## config.mk

```make
export PLATFORM = ihp-sg13g2
export DESIGN_NAME = fft_twiddle_mult
export DESIGN_NICKNAME = d
export VERILOG_FILES = /design/src/rtl/fft_twiddle_mult.sv
export SDC_FILE = /design/constraint.sdc
export NUM_CORES = 2
export LEC_CHECK = 0
export CORE_ASPECT_RATIO = 1.1
export CORE_MARGIN = 20
export CORE_UTILIZATION = 40
export CTS_CLUSTER_SIZE = 6
export DETAILED_ROUTE_END_ITERATION = 10
export DONT_BUFFER_PORTS = 1
export SYNTH_ARGS = -nofsm -noshare
export SYNTH_HDL_FRONTEND = slang
export SYNTH_SLANG_ARGS = --single-unit
```

## constraint.sdc

```tcl
create_clock -name clk -period 6.2 [get_ports clk]
set_clock_uncertainty 0.05 [all_clocks]
set_input_delay 0.62 -clock clk [delete_from_list [all_inputs] [get_ports clk]]
set_output_delay 0.62 -clock clk [all_outputs]
set_load 0.005 [all_outputs]
```

## src/rtl/fft_twiddle_mult.sv

```systemverilog
// fft_twiddle_mult: streaming complex sample x twiddle rotation with round/saturate and frame-length check
module fft_twiddle_mult #(
  parameter int DATA_W = 16,
  parameter int TW_W   = 16,
  parameter int FRAC   = 8,
  parameter int ADDR_W = 5,
  parameter int NUM_TW = 28
) (
  input  logic                     clk,
  input  logic                     rst,
  input  logic                     in_valid,
  output logic                     in_ready,
  input  logic signed [DATA_W-1:0] in_re,
  input  logic signed [DATA_W-1:0] in_im,
  input  logic                     in_last,
  output logic [ADDR_W-1:0]        tw_addr,
  input  logic signed [TW_W-1:0]   tw_re,
  input  logic signed [TW_W-1:0]   tw_im,
  output logic                     out_valid,
  input  logic                     out_ready,
  output logic signed [DATA_W-1:0] out_re,
  output logic signed [DATA_W-1:0] out_im,
  output logic                     out_last,
  output logic                     frame_err
);
  localparam int PW = DATA_W + TW_W;
  localparam int FW = PW + 1;
  localparam logic signed [FW-1:0] RND = FW'(2 ** (FRAC - 1));
  localparam logic signed [FW-1:0] HI  = FW'(2 ** (DATA_W - 1) - 1);
  localparam logic signed [FW-1:0] LO  = ~HI;
  logic en, acc, cnt_end;
  logic [ADDR_W-1:0] cnt, s1_idx;
  logic s1_valid, s1_last, s2_valid, s2_last;
  logic signed [DATA_W-1:0] s1_re, s1_im;
  logic signed [PW-1:0] p_rr, p_ii, p_ri, p_ir;
  logic signed [FW-1:0] re_full, im_full;
  function automatic logic signed [DATA_W-1:0] rnd_sat(input logic signed [FW-1:0] v);
    logic signed [FW-1:0] r;
    r = (v + RND) >>> FRAC;
    return r > HI ? HI[DATA_W-1:0] : r < LO ? LO[DATA_W-1:0] : r[DATA_W-1:0];
  endfunction
  assign en       = !out_valid || out_ready;
  assign in_ready = en;
  assign acc      = in_valid && en;
  assign cnt_end  = cnt == ADDR_W'(NUM_TW - 1);
  // while stalled the ROMs re-read the S1 index so their data stays aligned with S1
  assign tw_addr  = en ? cnt : s1_idx;
  assign re_full  = p_rr - p_ii;
  assign im_full  = p_ri + p_ir;
  // S1 capture, twiddle index counter and frame-length check
  always_ff @(posedge clk) begin
    if (rst) begin
      cnt       <= '0;
      s1_idx    <= '0;
      s1_valid  <= 1'b0;
      s1_last   <= 1'b0;
      s1_re     <= '0;
      s1_im     <= '0;
      frame_err <= 1'b0;
    end else begin
      frame_err <= acc && (in_last != cnt_end);
      if (en) begin
        s1_valid <= in_valid;
        s1_last  <= in_last;
        s1_idx   <= cnt;
        s1_re    <= in_re;
        s1_im    <= in_im;
      end
      if (acc) cnt <= (in_last || cnt_end) ? '0 : cnt + 1'b1;
    end
  end
  // S2: four partial products against the ROM data for the S1 index
  always_ff @(posedge clk) begin
    if (rst) begin
      s2_valid <= 1'b0;
      s2_last  <= 1'b0;
      p_rr     <= '0;
      p_ii     <= '0;
      p_ri     <= '0;
      p_ir     <= '0;
    end else if (en) begin
      s2_valid <= s1_valid;
      s2_last  <= s1_last;
      p_rr     <= s1_re * tw_re;
      p_ii     <= s1_im * tw_im;
      p_ri     <= s1_re * tw_im;
      p_ir     <= s1_im * tw_re;
    end
  end
  // S3: combine, round half up, saturate; output held while downstream stalls
  always_ff @(posedge clk) begin
    if (rst) begin
      out_valid <= 1'b0;
      out_last  <= 1'b0;
      out_re    <= '0;
      out_im    <= '0;
    end else if (en) begin
      out_valid <= s2_valid;
      if (s2_valid) begin
        out_last <= s2_last;
        out_re   <= rnd_sat(re_full);
        out_im   <= rnd_sat(im_full);
      end
    end
  end
endmodule

```

==> results.cfg <==
[run_status]
status = finished, final reports clean

[placement]
hpwl_mm = 220
numPortBuffers = 0
dpl.cell_count = 10200
gp_congestion = 0.492
pre_cts_ws_ns = 0.162
placed_cell_area_um2 = 108000

[sta]
relSlewSlack_pct = 76.0
tns_ns = 0
drv_fanout = 0
timing.hold.ws_ns = 0.238
layout_min_cycle_time_ns = 5.64
worst_pin_slew_ns = 0.601
fin_crit_sh_pct = 91.0
setup_violations = 0
slew_violations = 0
max_freq_mhz = 177
hold_viol = 0
setup_slack_ns = 0.559

[clock_tree]
cts_tree = built
clock_path_buffers = 3
cts.htree.levels = 3
clk_latency_ns = 0.30
numCtsBuffers = 44
clk_pin_slew_ns = 0.02
cts.sinks = 209
cts-root-buf = buf_16

[critical_path]
critPathMaxFanout = 7
path_common_cell = o21ai_1
r2r_end = p_ir[31]
worstSetupStartpoint = s1_im[5]
cp-start-kind = register
critical_path_required_ns = 6.31
max_stage_delay_ns = 0.25
endpoint = p_ir[31]
critPathArrivalTime_ns = 5.75
path_class = register to register
r2r_start = s1_im[5]
cp-end-kind = register
r2r_slack_ns = 0.56
r2r_cells = 35
cp_slowest_cell = xnor2_1

[route]
vias = 65400
wl_per_cell_um = 26.2
drtAntennaViolNets = 0
drc = 0
drtPass1Iterations = 7
totalWireLength_mm = 272
drt-initial-drc-count = 4030
avgViaCountPerCell = 6.31

[cells_and_area]
area_growth_pct = -2.82
multi_input_area_um2 = 92300
design_area_um2 = 111000
register_area_um2 = 10200
fin_cells = 10400
drive_gt1_share_pct = 1.03
utilization_pct = 39.3
nNetsFinal = 10400
fillCellCount = 18800

[min_path]
min_path_type = register to register

[yosys]
synth_top_area_cell = xnor2_1
synthTopCellsByCount = nand2_1 (1973), xnor2_1 (1769), o21ai_1 (1108), nor2_1 (976), buf_1 (972)
synthFlopType = dfrbpq_1
netlist_area_um2 = 114000
synth_area_leaders = xnor2_1 (22%), nand2_1 (13%), dfrbpq_1 (8.9%), o21ai_1 (8.8%), xor2_1 (6.8%)
synth-seq-cells = 209
synth_cells = 10800
synth_area_per_cell_um2 = 10.6
yosysSeqAreaShare_pct = 8.94
netlist.area_leader.share_pct = 22.4
netlist-cell-type-count = 37
synth.most_common_cell = nand2_1
yosysWarnings = 1

[power_and_ir_drop]
finalPower_mw = 17.5
power.density_nw_per_um2 = 158
irDropWorstVdd_mv = 14.6
p_leak_nw = 11100

[grt]
grt.overflow.total = 0
grt_pass1_wl_mm = 410
track_usage_pct = 10.2
grt_max_degree = 170
antenna_found_initial = 2
grt_pass1_vias = 59900

[floorplan]
core.rowCount = 147
dieArea_um2 = 331000
die_h_um = 601
taps = 0
initial_core_util_pct = 40.4
coreArea_um2 = 283000
die_w_um = 550
pin_count = 110

[flow_run]
max_cap_viol_count = 0
==> how the worst min path moves through the flow <==
| stage | cells past startpoint | start | endpoint | slack [ns] |
|---|---|---|---|---|
| 2_1_floorplan | 2 | p_ii[0] | p_ii[0] | 0.22 |
| 3_3_place_gp | 2 | p_ii[0] | p_ii[0] | 0.23 |
| 3_5_place_dp | 2 | s2_last | s2_last | 0.24 |
| 4_1_cts | 2 | s2_last | s2_last | 0.25 |
| 5_1_grt | 2 | p_ir[0] | p_ir[0] | 0.26 |
| 6_report | 2 | s2_last | s2_last | 0.24 |
==> what timing repair did <==
item	in CTS	in global routing
setup buffers	0	32
hold endpoints to repair	0	0
hold buffers	0	0
setup endpoints to repair	0	11
gates resized for setup	0	5
==> logic make-up (layout without fill, tap and decap cells) <==
group	after synthesis	after routing	share of synthesized area, %
AO/OA/AOI/OAI	2244	2244	19.0
XOR/XNOR	2303	2303	29.2
buffers and inverters	1501	744	10.4
flip-flops	209	209	8.94
multiplexers	33	33	0.523
other	1	284	0.00634
AND/OR/NAND/NOR	4547	4547	31.9
==> routing by layer <==
layer   up-vias  track usage, %  wire length (um)
Metal5        -          0.0183               194
Metal2    29400            24.0            130000
Metal1    33400               -                 -
Metal4       31           0.475             18800
Metal3     2535            17.0            123000
==> state kept, by name, indices dropped and copies added (netlist names) <==
signal     count
s1_last        1
s1_valid       1
frame_err      1
out_im        16
s1_re         16
s2_valid       1
p_ii          32
p_rr          32
out_re        16
s1_im         16
s1_idx         5
cnt            5
s2_last        1
p_ri          32
out_last       1
out_valid      1
p_ir          32
==> layout by cell type (no fill, tap or decap), types with 2 or more instances in the layout <==
cell type and instances:
buf_16 49, dfrbpq_2 3, xor2_1 534, nand2_2 4, nand2_1 1973, buf_2 27, nor3_1 153, tiehi 209
buf_1 367, a21oi_1 724, xnor2_1 1769, a22oi_1 152, and3_1 36, nor4_1 22, or2_1 307, and2_1 363
dfrbpq_1 206, nand4_1 72, nor4_2 3, and4_1 9, nor3_2 2, or3_1 16, or4_1 12, nand3b_1 21
nor2_1 976, a221oi_1 85, a21o_1 162, antennanp 75, nor2b_1 181, o21ai_1 1108, nor2_2 4, nand3_1 136
nand2b_1 257, inv_1 300, mux2_1 33, a21oi_2 12
==> layout make-up <==
class,instances,area share [%]
antenna,75,0.367
clock buffer,49,2.00
clock inverter,1,0.00489
inverter,299,1.46
multi-input combinational,9127,83.0
sequential,209,9.21
tie,209,1.36
timing repair buffer,395,2.63
==> power by group <==
group / internal (mW) / total, mW / switching (mW)
sequential: 2.38 / 2.68 / 0.303
clock: 1.15 / 1.73 / 0.571
combinational: 5.17 / 13.1 / 7.96
==> worst max-delay path, delay by kind of cell (launching register included) <==
| family | cells | cell delay [ns] |
|---|---|---|
| compound gates | 17 | 2.22 |
| xor+xnor | 8 | 1.51 |
| buf+inv | 3 | 0.65 |
| flops | 1 | 0.22 |
| simple gates | 7 | 0.85 |
(Power assumes the default switching activity.)
